$ cat config.mk
export PLATFORM = ihp-sg13g2
export DESIGN_NAME = lsu_ctrl
export DESIGN_NICKNAME = d
export VERILOG_FILES = /design/src/rtl/lsu_pkg.sv /design/src/rtl/lsu_lane_align.sv /design/src/rtl/lsu_ctrl.sv
export SDC_FILE = /design/constraint.sdc
export NUM_CORES = 1
export LEC_CHECK = 0
export ABC_AREA = 1
export BUFFER_PORTS_ARGS = -buffer_cell sg13g2_buf_2
export CAP_MARGIN = 40
export CORE_ASPECT_RATIO = 2
export CORE_MARGIN = 20
export CORE_UTILIZATION = 56
export DETAILED_ROUTE_END_ITERATION = 12
export PLACE_DENSITY_LB_ADDON = 0.25
export RECOVER_POWER = 50
export SLEW_MARGIN = 20
export SYNTH_ARGS = -nofsm -noshare
export SYNTH_HDL_FRONTEND = slang
export SYNTH_SLANG_ARGS = --single-unit
$ cat constraint.sdc
create_clock -name clk -period 2 [get_ports clk]
set_input_delay 0.6 -clock clk [delete_from_list [all_inputs] [get_ports clk]]
set_output_delay 0.6 -clock clk [all_outputs]
set_load 0.05 [all_outputs]
$ cat src/rtl/lsu_pkg.sv
// Shared encodings for the load/store unit: RV32I load/store funct3 codes,
// FSM state encoding and access-size helpers.
package lsu_pkg;

  localparam logic [2:0] F3_B  = 3'b000;
  localparam logic [2:0] F3_H  = 3'b001;
  localparam logic [2:0] F3_W  = 3'b010;
  localparam logic [2:0] F3_BU = 3'b100;
  localparam logic [2:0] F3_HU = 3'b101;

  typedef enum logic [1:0] {
    ST_IDLE   = 2'd0,
    ST_ACC_LO = 2'd1,
    ST_ACC_HI = 2'd2,
    ST_DONE   = 2'd3
  } lsu_state_e;

  // Byte-lane mask of an access before shifting by the address offset.
  function automatic logic [3:0] size_mask(input logic [2:0] f3);
    case (f3[1:0])
      2'b00:   return 4'b0001;
      2'b01:   return 4'b0011;
      default: return 4'b1111;
    endcase
  endfunction

  function automatic logic [2:0] size_bytes(input logic [2:0] f3);
    case (f3[1:0])
      2'b00:   return 3'd1;
      2'b01:   return 3'd2;
      default: return 3'd4;
    endcase
  endfunction

  function automatic logic f3_legal(input logic [2:0] f3, input logic we);
    case (f3)
      F3_B, F3_H, F3_W: return 1'b1;
      F3_BU, F3_HU:     return !we;
      default:          return 1'b0;
    endcase
  endfunction

endpackage

$ cat src/rtl/lsu_lane_align.sv
// Combinational byte-lane steering: store data shifted into the low/high dmem
// words, and load data realigned from the two captured words and extended.
module lsu_lane_align
  import lsu_pkg::*;
(
  input  logic [1:0]  i_off,
  input  logic [2:0]  i_funct3,
  input  logic [31:0] i_wdata,
  input  logic [31:0] i_lo_word,
  input  logic [31:0] i_hi_word,
  output logic [7:0]  o_lanes,
  output logic [31:0] o_wdata_lo,
  output logic [31:0] o_wdata_hi,
  output logic [31:0] o_rdata
);

  logic [5:0]  w_sh_hi;
  logic [31:0] w_rd;

  assign o_lanes    = {4'b0000, size_mask(i_funct3)} << i_off;
  assign o_wdata_lo = i_wdata << {i_off, 3'b000};
  // Bytes that spilled past the low word; off=0 shifts by 32 and yields 0.
  assign w_sh_hi    = 6'd32 - {1'b0, i_off, 3'b000};
  assign o_wdata_hi = i_wdata >> w_sh_hi;
  assign w_rd       = 32'({i_hi_word, i_lo_word} >> {i_off, 3'b000});

  always_comb begin
    case (i_funct3)
      F3_B:    o_rdata = {{24{w_rd[7]}}, w_rd[7:0]};
      F3_H:    o_rdata = {{16{w_rd[15]}}, w_rd[15:0]};
      F3_BU:   o_rdata = {24'h0, w_rd[7:0]};
      F3_HU:   o_rdata = {16'h0, w_rd[15:0]};
      default: o_rdata = w_rd;
    endcase
  end

endmodule

$ cat src/rtl/lsu_ctrl.sv
// Load/store unit FSM: captures one request, issues one or two word-aligned
// dmem accesses, and returns a single-cycle response.
module lsu_ctrl
  import lsu_pkg::*;
#(
  parameter int unsigned MEM_BYTES        = 1024,
  parameter bit          ALLOW_MISALIGNED = 1'b1
) (
  input  logic        clk,
  input  logic        rst_n,
  input  logic        req_valid,
  output logic        req_ready,
  input  logic        req_we,
  input  logic [2:0]  req_funct3,
  input  logic [31:0] req_addr,
  input  logic [31:0] req_wdata,
  output logic        resp_valid,
  output logic [31:0] resp_rdata,
  output logic        resp_err,
  output logic [31:0] addr,
  output logic        MemRead,
  output logic [3:0]  mem_we,
  output logic [31:0] mem_wdata,
  input  logic [31:0] data_in
);

  lsu_state_e  r_state;
  logic        r_we;
  logic        r_err;
  logic [2:0]  r_funct3;
  logic [31:0] r_addr;
  logic [31:0] r_wdata;
  logic [31:0] r_lo_word;
  logic [31:0] r_hi_word;

  logic [2:0]  w_bytes;
  logic [32:0] w_end;
  logic        w_cross;
  logic        w_req_err;
  logic [31:0] w_word_addr;
  logic [7:0]  w_lanes;
  logic [31:0] w_wdata_lo;
  logic [31:0] w_wdata_hi;
  logic [31:0] w_rdata_ext;

  assign w_bytes   = size_bytes(req_funct3);
  assign w_end     = {1'b0, req_addr} + {30'b0, w_bytes};
  assign w_cross   = ({2'b00, req_addr[1:0]} + {1'b0, w_bytes}) > 4'd4;
  // 33-bit end address: an access near 2^32 is out of range instead of wrapping.
  assign w_req_err = !f3_legal(req_funct3, req_we)
                   || (w_end > 33'(MEM_BYTES))
                   || (!ALLOW_MISALIGNED && w_cross);

  assign req_ready   = (r_state == ST_IDLE);
  assign w_word_addr = {r_addr[31:2], 2'b00};

  lsu_lane_align u_align (
    .i_off      (r_addr[1:0]),
    .i_funct3   (r_funct3),
    .i_wdata    (r_wdata),
    .i_lo_word  (r_lo_word),
    .i_hi_word  (r_hi_word),
    .o_lanes    (w_lanes),
    .o_wdata_lo (w_wdata_lo),
    .o_wdata_hi (w_wdata_hi),
    .o_rdata    (w_rdata_ext)
  );

  // NOTE: state uses <= only, and reset is sampled on the clock edge, so the
  // captured request and load words clear together with the state.
  always_ff @(posedge clk) begin
    if (!rst_n) begin
      r_state   <= ST_IDLE;
      r_we      <= 1'b0;
      r_err     <= 1'b0;
      r_funct3  <= 3'b000;
      r_addr    <= 32'h0;
      r_wdata   <= 32'h0;
      r_lo_word <= 32'h0;
      r_hi_word <= 32'h0;
    end else begin
      case (r_state)
        ST_IDLE: begin
          if (req_valid) begin
            r_we      <= req_we;
            r_funct3  <= req_funct3;
            r_addr    <= req_addr;
            r_wdata   <= req_wdata;
            r_err     <= w_req_err;
            r_lo_word <= 32'h0;
            r_hi_word <= 32'h0;
            r_state   <= w_req_err ? ST_DONE : ST_ACC_LO;
          end
        end
        ST_ACC_LO: begin
          if (!r_we) r_lo_word <= data_in;
          r_state <= (|w_lanes[7:4]) ? ST_ACC_HI : ST_DONE;
        end
        ST_ACC_HI: begin
          if (!r_we) r_hi_word <= data_in;
          r_state <= ST_DONE;
        end
        ST_DONE:  r_state <= ST_IDLE;
        default:  r_state <= ST_IDLE;
      endcase
    end
  end

  // NOTE: every output gets a default first so no latch is inferred. Strobes
  // are also gated by rst_n so a reset asserted mid-access blocks the pending write.
  always_comb begin
    addr       = 32'h0;
    MemRead    = 1'b0;
    mem_we     = 4'b0000;
    mem_wdata  = 32'h0;
    resp_valid = 1'b0;
    resp_err   = 1'b0;
    resp_rdata = 32'h0;
    case (r_state)
      ST_ACC_LO: begin
        addr      = w_word_addr;
        MemRead   = !r_we && rst_n;
        mem_we    = (r_we && rst_n) ? w_lanes[3:0] : 4'b0000;
        mem_wdata = r_we ? w_wdata_lo : 32'h0;
      end
      ST_ACC_HI: begin
        addr      = w_word_addr + 32'd4;
        MemRead   = !r_we && rst_n;
        mem_we    = (r_we && rst_n) ? w_lanes[7:4] : 4'b0000;
        mem_wdata = r_we ? w_wdata_hi : 32'h0;
      end
      ST_DONE: begin
        resp_valid = 1'b1;
        resp_err   = r_err;
        resp_rdata = (r_we || r_err) ? 32'h0 : w_rdata_ext;
      end
      default: ;
    endcase
  end

endmodule

Word-level counts from Yosys, hierarchy flattened
Index checks and enable logic that the tools add are counted.
Widths: inputs -> output; s select.
{ "word_totals": {"word_cells": 76, "register_bits": 135, "input_bits": 103} }
{ "op_classes": {"muxes": 24, "add_sub_neg": 3, "shifts": 4, "n_lt_le_gt_ge": 1, "eq_ne": 15, "reduce_logical": 21} }
{ "ops": {"columns": ["op", "count"], "rows": [
  ["$pmux 32 s2", 4],
  ["$mux 32", 6],
  ["$pmux 32 s4", 1],
  ["$shr 64x5->32", 1],
  ["$add 32x3->33", 1],
  ["$gt 33x11->1 const B", 1],
  ["$add 32x3->32 const B", 1],
  ["$shl 32x5->32", 1],
  ["$shr 32x6->32", 1],
  ["$pmux 4 s2", 2],
  ["$eq 3x3->1 const B", 4],
  ["$mux 4", 2],
  ["$pmux 2 s4", 1],
  ["$shl 4x2->8", 1],
  ["$eq 2x1->1 const B", 3],
  ["$eq 3x1->1 const B", 2],
  ["$logic_not 2->1", 3],
  ["$logic_not 3->1", 2],
  ["$ne 2x2->1 const B", 3],
  ["$pmux 3 s2", 1],
  ["$reduce_and 3->1", 2],
  ["$sub 6x5->6 const A", 1],
  ["$eq 2x2->1 const B", 2],
  ["$mux 1", 4],
  ["other kinds (11)", 18]
]} }

Depth between registers and ports, before layout
Gate-level depths: netlist of the first run.
{ "logic_depth": {"word_depth": 8, "ltp_mapped": 13, "mapped_depth_nobuf": 13} }

By module
A second synthesis of the first run with hierarchy kept.
{ "unflattened": {"cells_unflattened": 1356, "area_unflattened_um2": 16505.9} }
{ "by_module_without_submodules": {"columns": ["module", "cells_each", "n_inst", "area_per_inst_um2"], "rows": [
  ["lsu_ctrl", 953, 1, 13186.3],
  ["lsu_lane_align", 403, 1, 3319.6]
]} }

Worst setup path before layout of the first run
OpenSTA, ideal clock, no wires.
{ "synth_timing": {"path_kind": "input -> output", "from": "in rst_n", "to": "out mem_we[3]", "arrival_ns": 1.678, "required_ns": 1.400, "cell_stages": 4, "path_slack_ns": -0.278, "cell_sequence": "buf_1 > inv_1 > buf_1 > nor4_1"} }
{ "synth_between": {"elab_chain_len": 3, "elab_cells_between_ends": 4} }
{ "synth_rtl": {"columns": ["item", "line", "rtl"], "rows": [
  ["from (decl)", "lsu_ctrl.sv:10", "input logic rst_n,"],
  ["$logic_and 1x1->1 (*)", "lsu_ctrl.sv:123, lsu_ctrl.sv:129", null],
  ["$mux 4 (on tied branches)", "lsu_ctrl.sv:129, lsu_ctrl.sv:123", null],
  ["$pmux 4 s2 (*)", "lsu_ctrl.sv:119", "case (r_state)"],
  ["to (decl)", "lsu_ctrl.sv:22", "output logic [3:0] mem_we,"]
]} }
Mark *: on every way between the ends. The rest lies on a longest branch, timed or not.

Worst setup path in the final report of the first run
{ "layout_timing": {"from": "reg r_addr[2]", "to": "out addr[30]"} }
{ "layout_between": {"elab_chain_len": 2} }
{ "layout_rtl": {"columns": ["item", "line", "rtl"], "rows": [
  ["from (decl)", "lsu_ctrl.sv:31", "logic [31:0] r_addr;"],
  ["from (signal assigned)", "lsu_ctrl.sv:87", "r_addr <= req_addr;"],
  ["$add 32x3->32", "lsu_ctrl.sv:127", "addr = w_word_addr + 32'd4;"],
  ["$pmux 32 s2", "lsu_ctrl.sv:119", null],
  ["to (decl)", "lsu_ctrl.sv:20", "output logic [31:0] addr,"]
]} }
No other way between the ends.

==> impl_metrics.csv, run 1 <==
group,metric,value,unit
die,initial_core_util,0.571,
place,place.gp.congestion,0.597,
die,die_w,157,um
cells_and_area,finalInstanceArea,0.0247,mm^2
setup_path,crit_start,"r_addr[2]$_SDFFE_PN0P_",
timing,tightest_slew,0.298,ns
place,dpl.cell_count,1689,
cts,cts_inserted_buffers,49,
logic_synthesis,syn-cell-area,0.0154,mm^2
place,dpl_cell_area,0.0192,mm^2
cts,cts.htree.levels,5,
detailed_routing,dr.pass1.iters,5,
setup_path,critPathLaunchType,"flop",
die,die_y,274,um
run,maxCapViolCount,0,
detailed_routing,initialDrtViolationCount,1710,
global_routing,grtUsageTotal,0.184,
setup_path,r2r_cells,13,
place,port_buffers,204,
min_path,hold_path_class,"flop to flop",
run_status,violations,"max-fanout violations, negative setup slack",
timing,drv_fanout,1,
cells_and_area,final_nets,1929,
detailed_routing,viasPerCell,7.28,
cells_and_area,area_growth,60.6,%
die,taps,0,
logic_synthesis,synth_warnings,1,
timing,hold_viol,0,
cells_and_area,num-fill-cells,635,
timing,finalCriticalPeriod,2.56,ns
cts,clkSinkCount,127,
die,die_area,0.0431,mm^2
die,io_pins,207,
global_routing,antenna_found_initial,0,
die,rows,61,
logic_synthesis,ys_seq_area_frac,0.405,
min_path,hold_start,"r_addr[26]$_SDFFE_PN0P_",
setup_path,crit_fanout,3,
setup_path,cp.required,1.40,ns
timing,rsz0062_at_grt,"yes",
logic_synthesis,ys_types,34,
min_path,holdPathStages,2,
logic_synthesis,synth_seq_cells,127,
setup_path,worstSetupEndpointType,"output port",
detailed_routing,wl_per_cell,38.3,um
logic_synthesis,synth_area_leaders,"dfrbpq_1, a21oi_1, o21ai_1, nand2_1, nor3_1",
setup_path,cp.arrival,1.96,ns
power_and_ir_drop,powerDensity,390,mW/mm^2
logic_synthesis,synth_area_per_cell,12.4,um^2
timing,fin_ws,-0.558,ns
global_routing,grt_pass1_wl,87000,um
cts,clock_path_buffers,3,
global_routing,grt_overflow,0,
logic_synthesis,netlist_instances,1235,
timing,slew_headroom,0.881,
cts,root_buffer,"buf_8",
global_routing,grt_pass1_vias,11241,
place,dp.final_hpwl,36400,um
power_and_ir_drop,p_leak,447,nW
run_status,status,"finished with violations",
timing,period_share,1.28,
cts,clk_latency,0.38,ns
logic_synthesis,synth_top_area_share,0.405,
timing,skew,0.0192,ns
cells_and_area,final_util,0.917,
cells_and_area,num_antenna_cells,0,
global_routing,grt_max_degree,17,
logic_synthesis,synth_largest_area_cell,"dfrbpq_1",
power_and_ir_drop,vdd_drop_max,7.33,mV
timing,fmax,0.391,GHz
cells_and_area,finalNonFillerCells,1825,
setup_path,rr_startpoint,"r_state[0]$_SDFFE_PN0P_",
cells_and_area,drive_gt1_frac,0.294,
setup_path,critPathKind,"flop to output port",
timing,setup_viol,99,
detailed_routing,drc,0,
cts,path_clk_slew,0.02,ns
die,core_area,0.0269,mm^2
cts,cts_tree,"built",
detailed_routing,num_vias,13289,
detailed_routing,routed_wl,69900,um
detailed_routing,detail-route-antenna-nets,0,
power_and_ir_drop,total_power,9.62,mW
timing,finalMaxSlewViolations,0,
path summary, 6_finish.rpt:
kind / slack (ns) / end
hold reg to reg: 0.32 / r_addr[26]$_SDFFE_PN0P_
setup / recovery: -0.56 / addr[30]
hold / removal: 0.32 / r_addr[26]$_SDFFE_PN0P_
setup reg to reg: 0.07 / r_hi_word[6]$_SDFFE_PN0P_
flip-flops by register name, summed over array words and instances, names as in the netlist:
register	count
r_addr	32
r_lo_word	32
r_wdata	32
r_hi_word	24
r_funct3	3
r_state	2
r_err	1
r_we	1
area by class of cell:
cell class                 count  area (um^2)  area share
clock buffer                  49         1500      0.0610
multi-input combinational    857         8240       0.334
sequential                   127         6230       0.252
clock inverter                 1         5.44    0.000221
tie                          129          936      0.0379
inverter                     159          980      0.0397
timing repair buffer         503         6780       0.275
cells by family (layout without fill, tap and decap cells):
logic type,after synthesis,count (layout),synth area share
xor+xnor,3,3,0.00283
other cells,2,129,0.000945
simple gates,440,440,0.236
buf+inv,249,712,0.103
mux,3,3,0.00354
flops,127,127,0.405
compound gates,411,411,0.248
cells in the mapped netlist:
cell type	n
nand4_1	6
nand3_1	36
nor2_2	8
dfrbpq_1	127
buf_1	81
nand2b_1	16
nor4_2	1
nand2_2	2
o21ai_1	157
nor3_2	3
mux2_1	3
inv_4	2
nor3_1	97
a21oi_2	1
buf_8	1
inv_2	2
nand3b_1	2
nor2_1	115
and2_1	4
a21oi_1	215
inv_1	154
nor4_1	7
tielo	1
inv_8	1
a221oi_1	1
a21o_1	6
nand2_1	130
nor2b_1	12
buf_2	7
xnor2_1	3
buf_4	1
and3_1	1
tiehi	1
a22oi_1	31
critical path, stage by stage (launching register included):
cell and delay, ns:
dfrbpq_2 0.21, inv_8 0.03, nor2_2 0.07, buf_1 0.09
nand3_1 0.15, nor4_2 0.28, nand4_1 0.16, buf_4 0.12
nor2_1 0.09, nand2_1 0.07, xnor2_1 0.10, nor2_1 0.07
buf_4 0.14
per-stage QoR:
| stage | hold WS [ns] | worst slack [ns] | TNS [ns] |
|---|---|---|---|
| after global routing | 0.342 | -0.647 | -38.64 |
| after detailed placement | 0.301 | -0.0856 | -0.419 |
| after global placement | 0.294 | -0.0753 | -0.131 |
| final | 0.319 | -0.558 | -29.91 |
| after CTS | 0.307 | -0.448 | -16.17 |
| after floorplan | 0.276 | -0.0504 | -0.102 |
report_power, final:
| group | switching [mW] | internal (mW) |
|---|---|---|
| logic | 1.35 | 0.838 |
| registers | 0.172 | 3.79 |
| clock network | 1.10 | 2.37 |
| total | 2.62 | 7.00 |
metal layers:
metal,vias up,global-route usage,wire (um)
Metal5,-,0,393
Metal4,110,0.0551,16700
Metal3,1777,0.230,24400
Metal2,6087,0.478,28500
Metal1,5315,-,-
cell usage in the layout (no fill, tap or decap), types with 6 or more instances in the layout:
| master | count |
|---|---|
| a21oi_1 | 164 |
| tiehi | 127 |
| nor3_2 | 27 |
| buf_8 | 156 |
| nor2_1 | 92 |
| nand2_2 | 32 |
| inv_4 | 7 |
| a22oi_1 | 31 |
| nand2_1 | 100 |
| nand4_1 | 6 |
| nor3_1 | 73 |
| a21oi_2 | 52 |
| buf_16 | 33 |
| dfrbpq_1 | 123 |
| inv_1 | 135 |
| buf_4 | 31 |
| inv_2 | 14 |
| buf_2 | 138 |
| buf_1 | 194 |
| nor2b_1 | 10 |
| nor2_2 | 31 |
| a21o_1 | 6 |
| nand2b_1 | 15 |
| o21ai_1 | 157 |
| nand3_1 | 36 |
what timing repair did:
item                                   4_1_cts  5_1_grt
pin swaps                                   58       55
setup endpoints to repair                   98       99
hold buffers                                 0        0
resized for setup                          445      114
gates cloned                                 0        0
endpoints found under the hold margin        0        0
setup buffers                               80       44
Note: power is estimated with default switching activity, not from simulation.
==> inputs of run 2 (changes only) <==
--- a/config.mk
+++ b/config.mk
@@ -5,12 +5,11 @@
 export SDC_FILE = /design/constraint.sdc
 export NUM_CORES = 1
 export LEC_CHECK = 0
-export ABC_AREA = 1
 export BUFFER_PORTS_ARGS = -buffer_cell sg13g2_buf_2
 export CAP_MARGIN = 40
 export CORE_ASPECT_RATIO = 2
 export CORE_MARGIN = 20
-export CORE_UTILIZATION = 56
+export CORE_UTILIZATION = 57
 export DETAILED_ROUTE_END_ITERATION = 12
 export PLACE_DENSITY_LB_ADDON = 0.25
 export RECOVER_POWER = 50
==> run 2 against run 1 <==
The flow still finishes with violations (max-fanout violations, negative setup slack). Die area up 0.87%. Clock skew down 0.0068 ns. Global-route usage down 3.0 points. Core utilization down 3.4 points. Wire length down 16%. Largest cell class unchanged.
==> impl_metrics.csv, run 2 <==
group,metric,value,unit
cells_and_area,final_common_cell,"buf_8",
timing,period_share,1.22,
logic_synthesis,ys.flop_type,"dfrbpq_1",
timing,fmax,0.410,GHz
power_and_ir_drop,p_sw,1.87,mW
die,die_w,158,um
cells_and_area,final_util,0.884,
detailed_routing,wl_metal2,27500,um
setup_path,worstSetupEndpointType,"output port",
cells_and_area,drive_gt1_frac,0.326,
detailed_routing,wl_per_cell,38.9,um
logic_synthesis,synth_area_per_cell,15.6,um^2
detailed_routing,dr.pass1.iters,7,
die,die_y,276,um
place,pre_cts_slack,-0.0136,ns
place,dp.final_hpwl,34000,um
setup_path,critPathLaunchType,"flop",
logic_synthesis,netlist_instances,1012,
setup_path,rr_startpoint,"r_state[0]$_SDFFE_PN0P_",
detailed_routing,metal4_length,10100,um
setup_path,cp_common_cell,"buf_8",
die,initial_core_util,0.583,
timing,skew,0.0125,ns
timing,fin_setup_tns,-24.85,ns
power_and_ir_drop,powerDensity,356,mW/mm^2
cts,cts.htree.levels,5,
place,port_buffers,204,
run_status,status,"finished with violations",
timing,finalCriticalPeriod,2.44,ns
die,io_pins,207,
logic_synthesis,synth_warnings,1,
setup_path,critPathKind,"flop to output port",
logic_synthesis,synth_comb_area_leader,"simple AND/OR/NAND/NOR gates",
die,taps,0,
power_and_ir_drop,vdd_drop_max,9.43,mV
timing,setup_viol,118,
min_path,hold_path_class,"flop to flop",
logic_synthesis,synth_top_area_share,0.393,
detailed_routing,routed_wl,58500,um
place,place.gp.congestion,0.555,
logic_synthesis,synth_seq_cells,127,
global_routing,grt_pass1_wl,74200,um
timing,hold_viol,0,
setup_path,cp.arrival,1.84,ns
timing,tightest_slew,0.404,ns
setup_path,crit_buf_inv,8,
setup_path,crit_path_max_incr_delay,0.23,ns
power_and_ir_drop,pwr-share-comb,0.162,
logic_synthesis,synth_compound_gate_area_share,0.121,
logic_synthesis,ys_top_cells_by_count,"nand2_1, dfrbpq_1, a21oi_1",
cts,cts_inserted_buffers,49,
detailed_routing,dr_wl_metal3,20600,um
logic_synthesis,synth-xor-area-share,0.0211,
cts,postCtsHoldBufs,0,
setup_path,crit_fanout,8,
power_and_ir_drop,clkPwrFrac,0.399,
min_path,hold_path_end,"r_lo_word[2]$_SDFFE_PN0P_",
logic_synthesis,ys_seq_area_frac,0.393,
cts,path_clk_slew,0.03,ns
detailed_routing,num_vias,10745,
cells_and_area,final_nets,1608,
logic_synthesis,synth_area_leaders,"dfrbpq_1, mux2_1, mux4_1, a21oi_1, nand2_1",
cells_and_area,mostFrequentLayoutCells,"buf_8, buf_2, tiehi, buf_1, dfrbpq_1",
timing,slew_headroom,0.839,
power_and_ir_drop,p_leak,485,nW
cts,clock_path_buffers,3,
detailed_routing,initialDrtViolationCount,1104,
detailed_routing,viasPerCell,7.14,
min_path,hold_start,"r_lo_word[2]$_SDFFE_PN0P_",
die,rows,61,
setup_path,crit_path_top_delay_cell,"or3_2",
cells_and_area,num_antenna_cells,0,
cts,root_buffer,"buf_8",
run_status,violations,"max-fanout violations, negative setup slack",
cts,cts_tree,"built",
setup_path,cp.required,1.40,ns
logic_synthesis,ys_types,37,
die,core_area,0.0271,mm^2
cts,clk_latency,0.38,ns
setup_path,rrSetupSlack,-0.06,ns
power_and_ir_drop,internal_power,6.65,mW
timing,rsz0062_at_grt,"yes",
logic_synthesis,yosys.area_share.simple,0.226,
cells_and_area,num-fill-cells,704,
logic_synthesis,syn-cell-area,0.0158,mm^2
setup_path,path_delay_family,"buffers and inverters",
timing,fin_ws,-0.437,ns
detailed_routing,detail-route-antenna-nets,0,
detailed_routing,highest_layer,"Metal5",
cts,clkSinkCount,127,
power_and_ir_drop,power.share.sequential,0.439,
global_routing,antenna_found_initial,0,
timing,drv_fanout,1,
global_routing,grtUsageTotal,0.154,
cells_and_area,area_growth,51.5,%
min_path,holdPathStages,2,
die,die_area,0.0435,mm^2
cells_and_area,top_regs,"r_addr (32), r_lo_word (32), r_wdata (32)",
logic_synthesis,muxShareOfSynthArea,0.180,
setup_path,r2r-end,"r_wdata[19]$_SDFFE_PN0P_",
power_and_ir_drop,p_sw_frac,0.219,
timing,worst_hold_slack,0.302,ns
timing,finalMaxSlewViolations,0,
global_routing,grt_overflow,0,
run,maxCapViolCount,0,
logic_synthesis,yosysMostFrequentCell,"nand2_1",
detailed_routing,drc,0,
logic_synthesis,synth_largest_area_cell,"dfrbpq_1",
global_routing,grt_pass1_vias,9540,
setup_path,r2r_cells,11,
setup_path,cp_cell_sequence,"buf_1, buf_8, buf_1, buf_1, nand2_2, or3_2, buf_8, buf_8, buf_16, a21oi_2, buf_8",
global_routing,grt_max_degree,17,
run 2: area by class of cell:
type                            count  area [um^2]  area share
Clock buffer                       50         1510      0.0631
Tie cell                          129          936      0.0391
Clock inverter                      1         5.44    0.000227
Inverter                           17         96.2     0.00401
Multi-Input combinational cell    766         9260       0.386
Timing Repair Buffer              415         5920       0.247
Sequential cell                   127         6240       0.260
run 2: metrics by stage:
step	power, mW	cells	area [um^2]
2_1_floorplan	4.43	1139	16800
3_3_place_gp	4.77	1394	19100
3_5_place_dp	4.79	1394	19100
4_1_cts	8.26	1477	22900
5_1_grt	8.72	1505	24000
6_report	8.52	1505	24000
run 2: worst max path at each step:
stage / startpoint / to / depth (start not counted)
detailed placement: r_addr[6]$_SDFFE_PN0P_ / addr[21] / 9
global route: r_state[0]$_SDFFE_PN0P_ / resp_rdata[12] / 11
CTS: r_addr[6]$_SDFFE_PN0P_ / addr[21] / 10
global placement: r_addr[6]$_SDFFE_PN0P_ / addr[21] / 9
floorplan: r_addr[3]$_SDFFE_PN0P_ / addr[30] / 8
finish: r_state[0]$_SDFFE_PN0P_ / resp_rdata[12] / 11
run 2: power groups by stage:
stage / logic [mW] / registers [mW] / clock network, mW
6_report: 1.38 / 3.74 / 3.40
5_1_grt: 1.44 / 3.74 / 3.53
4_1_cts: 1.19 / 3.72 / 3.35
3_5_place_dp: 1.04 / 3.74 / 0
3_3_place_gp: 1.03 / 3.74 / 0
2_1_floorplan: 0.737 / 3.70 / 0
run 2: repair_timing:
| item | in CTS | in global routing |
|---|---|---|
| setup buffers | 33 | 31 |
| pin swaps | 42 | 40 |
| setup endpoints to repair | 93 | 98 |
| resized for setup | 334 | 140 |
run 2: worst min-delay path: cells and delay by family, from the launching register on:
| kind | cells | cell delay (ns) |
|---|---|---|
| flip-flops | 1 | 0.17 |
| AO/OA/AOI/OAI | 1 | 0.05 |
| AND/OR/NAND/NOR | 1 | 0.04 |
run 2: cell families (layout without fill, tap and decap cells):
family	after synthesis	after routing
buf+inv	117	483
flops	127	127
mux	122	122
compound gates	205	205
xor+xnor	23	23
simple gates	416	416
other cells	2	129
run 2: metal layers:
layer   vias up  track usage
Metal5        -            0
Metal4       85       0.0337
Metal3     1108        0.199
Metal2     5029        0.405
Metal1     4523            -
==> inputs of run 3 (changes only) <==
--- a/config.mk
+++ b/config.mk
@@ -11,7 +11,7 @@
 export CORE_MARGIN = 20
 export CORE_UTILIZATION = 57
 export DETAILED_ROUTE_END_ITERATION = 12
-export PLACE_DENSITY_LB_ADDON = 0.25
+export PLACE_DENSITY = 0.83
 export RECOVER_POWER = 50
 export SLEW_MARGIN = 20
 export SYNTH_ARGS = -nofsm -noshare
==> run 3 against run 2 <==
The run still ends with max-fanout violations, negative setup slack unresolved. Largest power group unchanged. Highest routed layer unchanged. Clock skew decreased by 0.0071 ns. Worst setup slack lost 0.070 ns. Final cell count rose by 0.60%.
==> impl_metrics.csv, run 3 (synthesis gave the netlist of run 2 again) <==
group,metric,value,unit
cells_and_area,area_growth,49.6,%
power_and_ir_drop,p_leak,490,nW
detailed_routing,dr.pass1.iters,5,
cts,cts_tree,"built",
power_and_ir_drop,powerDensity,358,mW/mm^2
die,core_area,0.0271,mm^2
power_and_ir_drop,vdd_drop_max,11.0,mV
setup_path,r2r-end,"r_wdata[21]$_SDFFE_PN0P_",
setup_path,critPathKind,"flop to output port",
detailed_routing,num_vias,10904,
timing,fin_setup_tns,-33.58,ns
cts,clkSinkCount,127,
setup_path,rrSetupSlack,-0.08,ns
timing,finalCriticalPeriod,2.51,ns
cells_and_area,mostFrequentLayoutCells,"buf_8, buf_2, buf_1, tiehi, dfrbpq_1",
cts,clk_latency,0.37,ns
setup_path,cp.arrival,1.91,ns
cts,path_clk_slew,0.02,ns
detailed_routing,routed_wl,60100,um
place,dp.final_hpwl,34900,um
timing,slew_headroom,0.888,
min_path,hold_start,"r_lo_word[2]$_SDFFE_PN0P_",
setup_path,r2r_cells,10,
global_routing,grt_overflow,0,
die,die_y,276,um
die,rows,61,
cells_and_area,num_antenna_cells,0,
timing,finalMaxSlewViolations,0,
detailed_routing,initialDrtViolationCount,1095,
cts,cts_inserted_buffers,49,
global_routing,grt_max_degree,17,
run_status,status,"finished with violations",
cells_and_area,num-fill-cells,737,
timing,setup_viol,123,
cells_and_area,final_common_cell,"buf_8",
min_path,holdPathStages,2,
cts,root_buffer,"buf_8",
timing,skew,0.00535,ns
global_routing,grt_pass1_vias,9528,
setup_path,rr_startpoint,"r_state[0]$_SDFFE_PN0P_",
setup_path,worstSetupEndpointType,"output port",
place,port_buffers,204,
place,dpl_cell_area,0.0190,mm^2
detailed_routing,drc,0,
setup_path,cp.required,1.40,ns
timing,rsz0062_at_grt,"yes",
timing,fin_ws,-0.508,ns
global_routing,antenna_found_initial,0,
cells_and_area,top_regs,"r_addr (32), r_lo_word (32), r_wdata (32)",
die,die_area,0.0435,mm^2
run_status,violations,"max-fanout violations, negative setup slack",
global_routing,grtUsageTotal,0.161,
die,die_w,158,um
timing,fmax,0.399,GHz
detailed_routing,detail-route-antenna-nets,0,
min_path,hold_path_class,"flop to flop",
cells_and_area,seqCellArea,0.00623,mm^2
timing,drv_fanout,1,
die,initial_core_util,0.583,
min_path,hold_path_end,"r_lo_word[2]$_SDFFE_PN0P_",
cells_and_area,multiInputGateArea,0.00919,mm^2
cells_and_area,finalInstanceArea,0.0237,mm^2
power_and_ir_drop,total_power,8.47,mW
detailed_routing,viasPerCell,7.20,
cts,cts.htree.levels,5,
place,place.gp.congestion,0.582,
setup_path,critPathLaunchType,"flop",
detailed_routing,wl_per_cell,39.7,um
die,io_pins,207,
cells_and_area,final_nets,1617,
timing,tightest_slew,0.281,ns
setup_path,crit_fanout,4,
die,taps,0,
timing,period_share,1.25,
global_routing,grt_pass1_wl,76000,um
cts,clock_path_buffers,3,
run,maxCapViolCount,0,
cells_and_area,drive_gt1_frac,0.312,
timing,hold_viol,0,
place,pre_cts_slack,-0.0764,ns
## run 3: worst max-delay path by stage
| stage | cells past startpoint | startpoint | endpoint |
|---|---|---|---|
| floorplan | 8 | r_addr[3]$_SDFFE_PN0P_ | addr[30] |
| global placement | 9 | r_addr[6]$_SDFFE_PN0P_ | addr[21] |
| detailed placement | 9 | r_addr[6]$_SDFFE_PN0P_ | addr[21] |
| CTS | 9 | r_addr[6]$_SDFFE_PN0P_ | addr[28] |
| global route | 9 | r_addr[6]$_SDFFE_PN0P_ | addr[30] |
| finish | 9 | r_addr[5]$_SDFFE_PN0P_ | addr[30] |
## run 3: layout make-up
type | count | area share
clock buffers | 50 | 0.0639
clock inverters | 1 | 0.000230
inverters | 17 | 0.00414
multi-input cells | 766 | 0.389
flip-flops and latches | 127 | 0.264
tie cells | 129 | 0.0396
repair buffers | 424 | 0.240
## run 3: worst max-delay path, stage by stage (launching register included)
cell and delay [ns]:
dfrbpq_1 0.18, and4_2 0.20, buf_2 0.10, nand4_1 0.15, nor4_2 0.23, buf_1 0.14
and4_2 0.20, nand3_1 0.12, a21oi_2 0.11, buf_8 0.11
## run 3: per-stage QoR
step / cells / utilization / hold WS [ns]
finish: 1514 / 0.872 / 0.305
global route: 1514 / 0.872 / 0.318
CTS: 1481 / 0.833 / 0.296
detailed placement: 1400 / 0.702 / 0.290
global placement: 1400 / 0.702 / 0.284
floorplan: 1139 / - / 0.273
## run 3: what timing repair did
action / CTS / global route
pin swaps: 42 / 39
setup endpoints to repair: 94 / 99
resized for setup: 307 / 150
hold buffers: 0 / 0
setup buffers: 30 / 56
## run 3: power breakdown
part           switching (mW)  total (mW)  internal, mW
logic                   0.711        1.32         0.613
clock network            1.04        3.41          2.38
registers               0.118        3.74          3.62
total                    1.86        8.47          6.61
## run 3: metal layers
layer	global-route usage	part of all wire	wire length (um)
Metal5	0	0.00083	50
Metal4	0.0528	0.21	12400
Metal3	0.189	0.34	20300
Metal2	0.429	0.45	27300
